[config.mk]
export PLATFORM = ihp-sg13g2
export DESIGN_NAME = tx_scrambler
export DESIGN_NICKNAME = d
export VERILOG_FILES = /design/src/rtl/tx_scrambler.sv
export SDC_FILE = /design/constraint.sdc
export NUM_CORES = 1
export LEC_CHECK = 0
export ABC_AREA = 1
export BUFFER_PORTS_ARGS = -buffer_cell sg13g2_buf_4
export CORE_MARGIN = 24
export CORE_UTILIZATION = 58
export DETAILED_ROUTE_END_ITERATION = 10
export PLACE_DENSITY = 0.89
export SKIP_LAST_GASP = 1
export SYNTH_ARGS = -nofsm -noshare
export SYNTH_HDL_FRONTEND = slang
export SYNTH_SLANG_ARGS = --single-unit
[constraint.sdc]
create_clock -name USER_CLK -period 3.2 [get_ports USER_CLK]
set_input_delay 0.16 -clock USER_CLK [delete_from_list [all_inputs] [get_ports USER_CLK]]
set_output_delay 0.16 -clock USER_CLK [all_outputs]
set_load 0.03 [all_outputs]
[src/rtl/tx_scrambler.sv]
`default_nettype none
// +--------------------------------------------------------------------------+
// | tx_scrambler: additive x^58+x^39+1 scrambler with metaframe sync locking. |
// | Option macro TX_SCRAMBLER_STATE_INSERT_EN: LFSR state in position-1 word. |
// | Rev 1.0                                                                  |
// +--------------------------------------------------------------------------+
module tx_scrambler #(
  parameter int          META_FRAME_LEN = 16,
  parameter logic [57:0] SCRAMBLER_SEED = 58'h2AAAAAAAAAAAAAA
) (
  input  logic        USER_CLK,
  input  logic        SYSTEM_RESET,
  input  logic [63:0] DATA_IN,
  input  logic [1:0]  HEADER_IN,
  input  logic        DATA_VALID_IN,
  output logic [63:0] DATA_OUT,
  output logic [1:0]  HEADER_OUT,
  output logic        DATA_VALID_OUT,
  output logic        SYNC_LOCK,
  output logic        SYNC_ERR
);

  localparam int                 c_POS_W     = (META_FRAME_LEN > 2) ? $clog2(META_FRAME_LEN) : 2;
  localparam logic [63:0]        c_SYNC_WORD = 64'h78F678F678F678F6;
  localparam logic [1:0]         c_HDR_CTRL  = 2'b10;
  localparam logic [c_POS_W-1:0] c_POS_ZERO  = '0;
  localparam logic [c_POS_W-1:0] c_POS_ONE   = c_POS_W'(1);
  localparam logic [c_POS_W-1:0] c_POS_LAST  = c_POS_W'(META_FRAME_LEN - 1);

  typedef enum logic [0:0] {
    HUNT   = 1'b0,
    LOCKED = 1'b1
  } state_t;

  state_t               r_state;
  logic [c_POS_W-1:0]   r_pos;
  logic [57:0]          r_lfsr;

  logic                 w_is_sync;
  logic [57:0]          w_lfsr_cur;
  logic [57:0]          w_lfsr_next;
  logic [63:0]          w_keystream;
  logic [63:0]          w_pos1_word;
  logic [c_POS_W-1:0]   w_pos_inc;

  assign w_is_sync  = (HEADER_IN == c_HDR_CTRL) && (DATA_IN == c_SYNC_WORD);
  // A stuck all-zero state is replaced by the seed on the next valid word.
  assign w_lfsr_cur = (r_lfsr == 58'd0) ? SCRAMBLER_SEED : r_lfsr;
  assign w_pos_inc  = (r_pos == c_POS_LAST) ? c_POS_ZERO : r_pos + c_POS_ONE;

  // 64 serial LFSR steps unrolled; DATA_IN[63] sees the first keystream bit.
  always_comb begin
    w_keystream = '0;
    w_lfsr_next = w_lfsr_cur;
    for (int i = 63; i >= 0; i--) begin
      w_keystream[i] = w_lfsr_next[57] ^ w_lfsr_next[38];
      w_lfsr_next    = {w_lfsr_next[56:0], w_keystream[i]};
    end
  end

`ifdef TX_SCRAMBLER_STATE_INSERT_EN
  assign w_pos1_word = {DATA_IN[63:58], w_lfsr_cur};
`else
  assign w_pos1_word = DATA_IN;
`endif

  always_ff @(posedge USER_CLK or posedge SYSTEM_RESET) begin
    if (SYSTEM_RESET) begin
      DATA_OUT       <= '0;
      HEADER_OUT     <= 2'b00;
      DATA_VALID_OUT <= 1'b0;
      SYNC_LOCK      <= 1'b0;
      SYNC_ERR       <= 1'b0;
      r_state        <= HUNT;
      r_pos          <= c_POS_ZERO;
      r_lfsr         <= SCRAMBLER_SEED;
    end else begin
      SYNC_ERR       <= 1'b0;
      DATA_VALID_OUT <= DATA_VALID_IN;
      if (DATA_VALID_IN) begin
        HEADER_OUT <= HEADER_IN;
        DATA_OUT   <= DATA_IN;
        r_lfsr     <= w_lfsr_cur;
        case (r_state)
          HUNT: begin
            if (w_is_sync) begin
              r_state   <= LOCKED;
              SYNC_LOCK <= 1'b1;
              r_pos     <= c_POS_ONE;
            end
          end
          LOCKED: begin
            r_pos <= w_pos_inc;
            if (r_pos == c_POS_ZERO) begin
              if (!w_is_sync) begin
                r_state   <= HUNT;
                SYNC_LOCK <= 1'b0;
                SYNC_ERR  <= 1'b1;
                r_pos     <= c_POS_ZERO;
              end
            end else if (r_pos == c_POS_ONE) begin
              DATA_OUT <= w_pos1_word;
            end else begin
              DATA_OUT <= DATA_IN ^ w_keystream;
              r_lfsr   <= w_lfsr_next;
            end
          end
          default: r_state <= HUNT;
        endcase
      end
    end
  end

endmodule
`default_nettype wire

[ihp-sg13g2_excerpts/config.mk]
# Excerpt of ihp-sg13g2/config.mk
# The design's config.mk overrides what is set with ?=.
export DONT_USE_CELLS += \
sg13g2_lgcp_1 \
sg13g2_sighold \
sg13g2_slgcp_1 \
sg13g2_dfrbp_2
export CORE_MARGIN ?= 17.5
export PLACE_DENSITY ?= 0.65
export MIN_ROUTING_LAYER    ?= Metal2
export MAX_ROUTING_LAYER    ?= Metal5
[ihp-sg13g2_excerpts/tech.lef]
# Excerpt of ihp-sg13g2/lef/sg13g2_tech.lef
LAYER Metal2
  TYPE ROUTING ;
  DIRECTION VERTICAL ;
  PITCH 0.48 ;
  WIDTH 0.20 ;
END Metal2
LAYER Metal3
  TYPE ROUTING ;
  DIRECTION HORIZONTAL ;
  PITCH 0.42 ;
  WIDTH 0.20 ;
END Metal3
LAYER Metal4
  TYPE ROUTING ;
  DIRECTION VERTICAL ;
  PITCH 0.48 ;
  WIDTH 0.20 ;
END Metal4
LAYER Metal5
  TYPE ROUTING ;
  DIRECTION HORIZONTAL ;
  PITCH 0.42 ;
  WIDTH 0.20 ;
END Metal5
# Excerpt of ihp-sg13g2/lef/sg13g2_stdcell.lef
SITE CoreSite
  CLASS CORE ;
  SIZE 0.48 BY 3.78 ;
END CoreSite
[ihp-sg13g2_excerpts/setRC.tcl]
# Excerpt of ihp-sg13g2/setRC.tcl
# Resistance in kohm and capacitance in pF, per um of wire. Final timing uses extracted values instead.
set_layer_rc -layer Metal2 -resistance 2.53519E-03 -capacitance 1.69121E-04
set_layer_rc -layer Metal3 -resistance 1.54329E-03 -capacitance 1.82832E-04
set_layer_rc -layer Metal4 -resistance 6.31424E-04 -capacitance 1.66454E-04
set_layer_rc -layer Metal5 -resistance 6.84051E-04 -capacitance 8.57431E-05
set_wire_rc -signal -resistance 2.07259E-03 -capacitance 1.73072E-04
set_wire_rc -clock -resistance 2.48603E-03 -capacitance 1.44812E-04
[ihp-sg13g2_excerpts/cells.lib]
/* Excerpt of the cell library that the flow read, with its values unchanged. Cells: for some kinds
   of gate, the type with the most total area after synthesis (run 1). It also covers part of the
   worst setup path after layout (run 1). Delay tables are given for some arcs of that path, cut to
   the rows and columns near its slews and loads. Other cells, attributes and tables are omitted. */
/* ihp-sg13g2/lib/sg13g2_stdcell_typ_1p20V_25C.lib */
library (sg13g2_stdcell_typ_1p20V_25C) {
  delay_model : table_lookup;
  capacitive_load_unit (1,pf);
  leakage_power_unit : "1pW";
  time_unit : "1ns";
  voltage_unit : "1V";
  nom_temperature : 25;
  nom_voltage : 1.2;
  operating_conditions (sg13g2_stdcell_typ_1p20V_25C) {
    process : 1;
    temperature : 25;
    voltage : 1.2;
  }
  lu_table_template (TIMING_DELAY_7x7ds1) {
    variable_1 : input_net_transition;
    variable_2 : total_output_net_capacitance;
  }
  cell (sg13g2_a21oi_1) {
    area : 9.072;
    cell_leakage_power : 114.477;
    pin (Y) {
      direction : "output";
      function : "!((A1*A2)+B1)";
      max_capacitance : 0.3;
    }
    pin (A1) {
      direction : "input";
      capacitance : 0.00301392;
    }
    pin (A2) {
      direction : "input";
      capacitance : 0.00304949;
    }
    pin (B1) {
      direction : "input";
      capacitance : 0.00287829;
    }
  }
  cell (sg13g2_buf_1) {
    area : 7.2576;
    pin (X) {
      direction : "output";
      function : "A";
      max_capacitance : 0.3;
      timing () {
        related_pin : "A";
        timing_sense : positive_unate;
        timing_type : combinational;
        cell_fall (TIMING_DELAY_7x7ds1) {
          index_1 ("0.0186, 0.0966, 0.174");
          index_2 ("0.001, 0.0234, 0.039, 0.0648, 0.108");
          values ( \
            "0.0526983, 0.107891, 0.142774, 0.200168, 0.296146", \
            "0.0854813, 0.142136, 0.177085, 0.234525, 0.330515", \
            "0.105421, 0.163464, 0.198522, 0.256115, 0.352066" \
          );
        }
      }
    }
    pin (A) {
      direction : "input";
      capacitance : 0.00226339;
    }
  }
  cell (sg13g2_dfrbpq_1) {
    area : 48.9888;
    cell_leakage_power : 510.516;
    pin (Q) {
      direction : "output";
      function : "IQ";
      max_capacitance : 0.3;
    }
    pin (CLK) {
      direction : "input";
      capacitance : 0.00276968;
    }
    pin (D) {
      direction : "input";
      capacitance : 0.00141962;
    }
    pin (RESET_B) {
      direction : "input";
      capacitance : 0.00508666;
    }
    ff (IQ,IQN) {
      clear : "RESET_B'";
      clocked_on : "CLK";
      next_state : "D";
    }
  }
  cell (sg13g2_inv_2) {
    area : 7.2576;
    pin (Y) {
      direction : "output";
      function : "!(A)";
      max_capacitance : 0.6;
      timing () {
        related_pin : "A";
        timing_sense : negative_unate;
        timing_type : combinational;
        cell_fall (TIMING_DELAY_7x7ds1) {
          index_1 ("0.0186, 0.0966");
          index_2 ("0.001, 0.0468");
          values ( \
            "0.0173028, 0.0716669", \
            "0.0342181, 0.117249" \
          );
        }
      }
    }
    pin (A) {
      direction : "input";
      capacitance : 0.00567488;
    }
  }
  cell (sg13g2_nand2_1) {
    area : 7.2576;
    cell_leakage_power : 81.2456;
    pin (Y) {
      direction : "output";
      function : "!(A*B)";
      max_capacitance : 0.3;
      timing () {
        related_pin : "A";
        timing_sense : negative_unate;
        timing_type : combinational;
        cell_rise (TIMING_DELAY_7x7ds1) {
          index_1 ("0.0966, 0.174");
          index_2 ("0.001, 0.0234");
          values ( \
            "0.0437056, 0.129513", \
            "0.0541793, 0.163308" \
          );
        }
      }
    }
    pin (A) {
      direction : "input";
      capacitance : 0.00288593;
    }
    pin (B) {
      direction : "input";
      capacitance : 0.00297812;
    }
  }
  cell (sg13g2_nor2_1) {
    area : 7.2576;
    pin (Y) {
      direction : "output";
      function : "!(A+B)";
      max_capacitance : 0.3;
      timing () {
        related_pin : "B";
        timing_sense : negative_unate;
        timing_type : combinational;
        cell_rise (TIMING_DELAY_7x7ds1) {
          index_1 ("0.0186, 0.0966");
          index_2 ("0.001, 0.0234");
          values ( \
            "0.0354437, 0.167884", \
            "0.0583183, 0.203188" \
          );
        }
      }
    }
    pin (A) {
      direction : "input";
      capacitance : 0.00304068;
    }
    pin (B) {
      direction : "input";
      capacitance : 0.00291906;
    }
  }
}
-- Use of the excerpt's cells after synthesis (run 1)
- instances and area (cell ; number ; area (sq um)):
    dfrbpq_1 ; 132 ; 6466.5
    nand2_1 ; 248 ; 1799.9
    a21oi_1 ; 88 ; 798.3
    nor2_1 ; 82 ; 595.1
    buf_1 ; 37 ; 268.5
    inv_2 ; 10 ; 72.6
    other types (21) ; 444 ; 4213.0
    all cells ; 1041 ; 14214.0

-- Worst setup path after layout (run 1), arc by arc
Extracted parasitics: loads include the wires, and delays are computed at the effective capacitance, not at the whole load.
- kind: register to register
- clock arrival at the launching flip-flop: 0.3656 ns
- arc by arc (cell ; timing arc ; transitions ; wire delay to the input (ns) ; slew at the input (ns) ; fanout ; output load (pF) ; arc delay (ns) ; output arrival (ns)):
    dfrbpq_1 ; CLK to Q ; rise to rise ; 0.0000 ; 0.0239 ; 2 ; 0.0159 ; 0.2022 ; 0.5679
    inv_2 ; A to Y ; rise to fall ; 0.0001 ; 0.0727 ; 3 ; 0.0190 ; 0.0582 ; 0.6261
    nor2_1 ; B to Y ; fall to rise ; 0.0002 ; 0.0438 ; 1 ; 0.0052 ; 0.0682 ; 0.6945
    nand2_1 ; B to Y ; rise to fall ; 0.0001 ; 0.0645 ; 1 ; 0.0128 ; 0.1026 ; 0.7972
    nor2_1 ; B to Y ; fall to rise ; 0.0002 ; 0.0869 ; 1 ; 0.0037 ; 0.0727 ; 0.8701
    nand2_1 ; A to Y ; rise to fall ; 0.0000 ; 0.0606 ; 1 ; 0.0094 ; 0.0813 ; 0.9514
    nor2_2 ; B to Y ; fall to rise ; 0.0001 ; 0.0691 ; 1 ; 0.0077 ; 0.0673 ; 1.0188
    nand2_2 ; B to Y ; rise to fall ; 0.0001 ; 0.0562 ; 8 ; 0.0399 ; 0.1347 ; 1.1536
    buf_1 ; A to X ; fall to fall ; 0.0003 ; 0.1306 ; 8 ; 0.0318 ; 0.1699 ; 1.3238
    buf_1 ; A to X ; fall to fall ; 0.0007 ; 0.1047 ; 7 ; 0.0401 ; 0.1815 ; 1.5060
    nand3_1 ; A to Y ; fall to rise ; 0.0003 ; 0.1294 ; 2 ; 0.0131 ; 0.1041 ; 1.6105
    nand2_2 ; B to Y ; rise to fall ; 0.0002 ; 0.0834 ; 3 ; 0.0305 ; 0.1242 ; 1.7348
    nor2_2 ; B to Y ; fall to rise ; 0.0009 ; 0.1058 ; 2 ; 0.0160 ; 0.1089 ; 1.8447
    nand2b_1 ; B to Y ; rise to fall ; 0.0001 ; 0.0931 ; 2 ; 0.0077 ; 0.0918 ; 1.9365
    nand3_1 ; A to Y ; fall to rise ; 0.0001 ; 0.0625 ; 1 ; 0.0066 ; 0.0575 ; 1.9941
    nand3_1 ; B to Y ; rise to fall ; 0.0001 ; 0.0553 ; 1 ; 0.0140 ; 0.1459 ; 2.1401
    nand2_1 ; A to Y ; fall to rise ; 0.0003 ; 0.1416 ; 1 ; 0.0060 ; 0.0722 ; 2.2127
- data arrival time: 2.2127 ns
- required time: 3.4412 ns
- slack: 1.2284 ns

==> results of run 1 <==
-- sequential cells by signal (all words and copies together) (netlist names) --
register / cells
r_lfsr: 58
SYNC_ERR: 1
HEADER_OUT: 2
r_pos: 4
DATA_VALID_OUT: 1
DATA_OUT: 64
SYNC_LOCK: 1
r_state: 1
-- worst paths after layout --
kind / to / slack, ns / depth (start not counted)
hold / removal: DATA_OUT[46] / 0.02 / 3
hold reg to reg: SYNC_LOCK / 0.29 / 2
setup reg to reg: DATA_OUT[0] / 1.23 / 16
min in group asynchronous: r_pos[2] / 0.16 / 2
setup / recovery: DATA_OUT[0] / 1.23 / 16
max in group asynchronous: DATA_OUT[30] / 2.23 / 5
-- through the flow --
stage	hold slack (ns)	area, um^2	setup WS, ns
after floorplan	0.192	14200	0.576
after global placement	0.282	16400	1.37
after detailed placement	0.288	16400	1.36
after CTS	0.000154	18000	1.29
after global routing	0.00255	18000	1.08
final	0.0210	18000	1.23
-- power by group through the flow --
stage / combinational, mW / sequential (mW) / clock [mW]
after floorplan: 0.266 / 2.47 / 0
after global placement: 0.591 / 2.40 / 0
after detailed placement: 0.603 / 2.41 / 0
after CTS: 0.618 / 2.39 / 2.10
after global routing: 0.670 / 2.41 / 2.18
final: 0.628 / 2.40 / 2.11
-- layout by cell type (no fill, tap or decap), drive strengths merged --
cell type / n
nand2b: 20
nand3: 91
nor4: 19
xor2: 16
nand3b: 2
nand4: 19
buf: 267
nor3: 8
xnor2: 37
mux2: 1
a21o: 4
inv: 120
and2: 1
dfrbpq: 132
o21ai: 70
nor2: 88
or4: 1
nand2: 282
a21oi: 88
a22oi: 1
dlygate4sd3: 3
-- final cells by class --
| cell class | count | area [um^2] | area share |
|---|---|---|---|
| clock buffers | 49 | 1500 | 0.0838 |
| inverters | 116 | 650 | 0.0362 |
| clock inverters | 4 | 21.8 | 0.00121 |
| repair buffers | 221 | 2630 | 0.146 |
| flip-flops and latches | 132 | 6470 | 0.360 |
| multi-input cells | 748 | 6690 | 0.372 |
-- worst max-delay path, stage by stage (launching register included) --
cell	delay, ns
dfrbpq_1	0.20
inv_2	0.06
nor2_1	0.07
nand2_1	0.10
nor2_1	0.07
nand2_1	0.08
nor2_2	0.07
nand2_2	0.13
buf_1	0.17
buf_1	0.18
nand3_1	0.10
nand2_2	0.12
nor2_2	0.11
nand2b_1	0.09
nand3_1	0.06
nand3_1	0.15
nand2_1	0.07
-- per-layer routing --
| metal | vias up | global-route usage | wire length [um] |
|---|---|---|---|
| Metal1 | 3929 | - | - |
| Metal2 | 3851 | 0.307 | 18000 |
| Metal3 | 578 | 0.199 | 17600 |
| Metal4 | 40 | 0.0160 | 4450 |
| Metal5 | - | 0.00167 | 403 |
-- kinds of logic after synthesis --
logic type / after synthesis / share of synthesized area
and+or+nand+nor: 531 / 0.310
AOI/OAI and AO/OA: 163 / 0.105
buffers and inverters: 161 / 0.0745
DFF: 132 / 0.455
xor gates and xnor gates: 53 / 0.0541
muxes: 1 / 0.00128
==> flow_summary.yaml, run 1 <==
status:
  status: "finished, violations left"
  violations: "max-fanout violations"
placed_design:
  dp_hpwl_mm: 31.3
  io_buffers: 137
  dp.cells: 1214
  gp_congestion: 0.634
power_and_ir_drop:
  peakVddDrop_uv: 4720
  powerDensity_nw_per_um2: 286
  p_leak_nw: 499
  combPwrFrac: 0.122
  clkPwrFrac: 0.411
  internal_power_mw: 4.04
  p_sw_mw: 1.09
  swShare: 0.213
  sequentialPowerShare: 0.467
  power.total_mw: 5.13
global_route:
  grt_pass1_vias: 8011
  grt_max_degree: 17
  antenna_found_initial: 0
  gr-total-overflow: 0
  grt_pass1_wl_mm: 59.5
  grt_usage: 0.128
timing:
  max-slew-margin-rel: 0.832
  fin_tns_setup_ns: 0
  fmax_mhz: 507
  finalHoldViolations: 0
  finClkSkew_ns: 0.0113
  tightest_slew_ns: 0.420
  finalCriticalPeriod_ns: 1.97
  finalSetupViolations: 0
  rsz0062_at_grt: "false"
  min_period_over_period: 0.616
  slew_viol_final: 0
  drv_fanout: 1
worst_setup_path:
  crit_fanout: 8
  end_kind: "register"
  worst_ep_arrival_time_ns: 2.21
  crit_start: "r_lfsr[17]"
  criticalPathCategory: "reg -> reg"
  r2r_start: "r_lfsr[17]"
  critPathLaunchType: "register"
  required_ns: 3.44
synthesis:
  syn_area_per_cell_um2: 13.7
  yosysTopAreaCellShare: 0.455
  synth.yosys.seq_area_share: 0.455
  synthTopCellsByArea: "dfrbpq_1 45%, nand2_1 13%, nand3_1 5.8%"
  ys.warnings.count: 1
  synth_seq_cells: 132
  synthDistinctLibCells: 27
  synth_common_cells: "248 x nand2_1, 132 x dfrbpq_1, 106 x inv_1"
  synth_area_um2: 14200
  syn_inst: 1041
  ys.flop_type: "dfrbpq_1"
  synth_nets: 1110
  synth_top_area_cell: "dfrbpq_1"
  yosysMostFrequentCell: "nand2_1"
clock_network:
  clkSinkCount: 132
  clk_pin_slew_worst_paths_ns: 0.02
  clock_path_buffers: 3
  cts_resized: 0
  cts_tree: "built"
  ctsHoldBuffers: 3
  htree_levels: 5
  insertion_delay_ns: 0.37
  post-cts-setup-buffers: 0
  cts_made_buffers: 49
  root_buffer: "buf_8"
die:
  start_util: 0.601
  die_y_um: 205
  fp.dieW_um: 205
  row_count: 40
  core-area_um2: 23700
  die-area_um2: 41800
  ios: 138
  tap_cells: 0
route:
  first_pass_iters: 5
  final_antenna_net_count: 0
  drt_iter0_markers: 810
  vias_per_cell: 6.61
  drcViolationCount: 0
  wl_per_cell_um: 31.8
  drt-total-wl_mm: 40.4
  vias: 8398
finish:
  instances_no_fill: 1270
  drive_gt1_frac: 0.191
  area_delta_synth_final_pct: 26.3
  n_antenna_cell: 0
  fillCellCount: 991
  fin_util: 0.759
  finalNetCount: 1337
worst_hold_path:
  hp-class: "in -> reg"
  hold_start: "DATA_IN[46]"
run:
  drv_cap: 0
(Power assumes the default switching activity.)
==> run 2, diff against run 1 <==
==> constraint.sdc (replaced) <==
create_clock -name USER_CLK -period 1.9 [get_ports USER_CLK]
set_input_delay 0.095 -clock USER_CLK [delete_from_list [all_inputs] [get_ports USER_CLK]]
set_output_delay 0.095 -clock USER_CLK [all_outputs]
set_load 0.03 [all_outputs]
==> run 2 against run 1 <==
The flow still finishes with violations (max-fanout violations). Clock-buffer cell count unchanged. Clock skew increased by 0.0033 ns. Die area unchanged. Clock power increased by 72%. Final cell count increased by 5.1%. Via count increased by 7.7%. Flip-flop and latch count unchanged. Power increased by 71%. Worst hold slack got worse by 0.0078 ns. Fmax increased by 7.6%. Register-to-register slack got worse by 1.2 ns. Worst setup slack got worse by 1.2 ns. Largest power group unchanged.
==> flow_summary.yaml, run 2 (synthesis gave the netlist of run 1 again) <==
timing:
  finalSetupViolations: 0
  drv_fanout: 1
  setup_slack_ns: 0.0683
  tightest_slew_ns: 0.402
  finClkSkew_ns: 0.0146
  hold_slack_ns: 0.0132
  fmax_mhz: 546
  finalCriticalPeriod_ns: 1.83
  max-slew-margin-rel: 0.840
  fin_tns_setup_ns: 0
  min_period_over_period: 0.964
  rsz0062_at_grt: "true"
  slew_viol_final: 0
  finalHoldViolations: 0
worst_hold_path:
  hp-class: "in -> reg"
clock_network:
  insertion_delay_ns: 0.38
  clkSinkCount: 132
  cts_tree: "built"
  clk_pin_slew_worst_paths_ns: 0.03
  htree_levels: 5
  root_buffer: "buf_8"
  cts_made_buffers: 49
  clock_path_buffers: 3
  post-cts-setup-buffers: 0
placed_design:
  dp_hpwl_mm: 32.3
  place_worst_setup_slack_ns: 0.168
  gp_congestion: 0.616
  io_buffers: 137
worst_setup_path:
  criticalPathCategory: "reg -> reg"
  cp_common_cell: "nand2_1"
  critPathLaunchType: "register"
  worstPathCellList: "inv_2 > nand2_1 > nor2_1 > nand3_1 > nor2_2 > nand2_2 > buf_1 > buf_1 > nand2_1 > nand2_1 > nand2_1 > nand2_1 > nand2_2 > nand2_1 > nand2_1 > nand3_1 > nand2_1"
  critPathMaxStageDelay_ns: 0.22
  cp_top_family: "simple AND/OR/NAND/NOR gates"
  critical-path-slowest-cell: "dfrbpq_1"
  crit_buf_inv: 3
  required_ns: 2.15
  crit_fanout: 6
  end_kind: "register"
  worst_ep_arrival_time_ns: 2.08
global_route:
  grt_pass1_wl_mm: 64.8
  gr-total-overflow: 0
  grt_max_degree: 17
  antenna_found_initial: 0
  grt_pass1_vias: 8550
  grt_usage: 0.139
finish:
  finalNetCount: 1402
  top_regs: "DATA_OUT (64), r_lfsr (58), r_pos (4)"
  n_antenna_cell: 0
  area_delta_synth_final_pct: 32.9
  fillCellCount: 895
  drive_gt1_frac: 0.190
  final_cell_mix: "245 x nand2_1, 137 x buf_4, 132 x dfrbpq_1"
  top_register: "DATA_OUT"
  largest_register_ff_count: 64
  fin_util: 0.798
  final_common_cell: "nand2_1"
die:
  die-area_um2: 41800
  die_y_um: 205
  tap_cells: 0
  core-area_um2: 23700
  fp.dieW_um: 205
  ios: 138
  row_count: 40
  start_util: 0.601
power_and_ir_drop:
  power.total_mw: 8.80
  p_leak_nw: 471
  peakVddDrop_uv: 8600
  powerDensity_nw_per_um2: 466
status:
  status: "finished, violations left"
  violations: "max-fanout violations"
route:
  vias: 9044
  final_antenna_net_count: 0
  vias_per_cell: 6.77
  drcViolationCount: 0
  first_pass_iters: 8
  drt-total-wl_mm: 44.3
  wl_per_cell_um: 33.2
  drt_iter0_markers: 961
run:
  drv_cap: 0
## run 2: path summary, 6_finish.rpt
| check | startpoint | to | slack, ns | cells past startpoint |
|---|---|---|---|---|
| worst max-delay path | r_lfsr[40] | DATA_OUT[6] | 0.07 | 17 |
| worst max register to register | r_lfsr[40] | DATA_OUT[6] | 0.07 | 17 |
| min in group asynchronous | SYSTEM_RESET | r_lfsr[14] | 0.38 | 3 |
| worst min register to register | SYNC_LOCK | SYNC_LOCK | 0.30 | 2 |
| worst min-delay path | DATA_IN[9] | DATA_OUT[9] | 0.01 | 4 |
| max in group asynchronous | SYSTEM_RESET | r_lfsr[4] | 0.89 | 5 |
## run 2: timing repair
item                       CTS  global route
hold buffers                51             0
resized for setup            0             6
setup endpoints to repair    0             7
hold endpoints to repair    53             0
## run 2: area by class of cell
class | count | area (um^2) | share of cell area
multi-input cells | 748 | 6700 | 0.355
flip-flops and latches | 132 | 6470 | 0.342
repair buffers | 286 | 3540 | 0.188
clock buffers | 49 | 1500 | 0.0796
inverters | 116 | 651 | 0.0345
clock inverters | 4 | 21.8 | 0.00115
## run 2: worst min-delay path: stages
cell	delay, ns
buf_4	0.06
nand4_1	0.04
nand3_1	0.07
nand2_1	0.04
## run 2: metal layers
metal / global-route usage / routed length, um / up-vias
Metal1: - / - / 4068
Metal2: 0.337 / 19400 / 4152
Metal3: 0.205 / 18200 / 744
Metal4: 0.0288 / 5950 / 80
Metal5: 0.00358 / 753 / -
## run 2: per-stage QoR
| stage | area (um^2) | instances |
|---|---|---|
| finish | 18900 | 1335 |
| global route | 18900 | 1335 |
| CTS | 18900 | 1335 |
| detailed placement | 16500 | 1231 |
| global placement | 16500 | 1231 |
| floorplan | 14200 | 1041 |
## run 2: power breakdown
part,internal [mW],switching (mW)
clock network,2.50,1.12
logic,0.456,0.687
registers,3.91,0.124
total,6.87,1.93
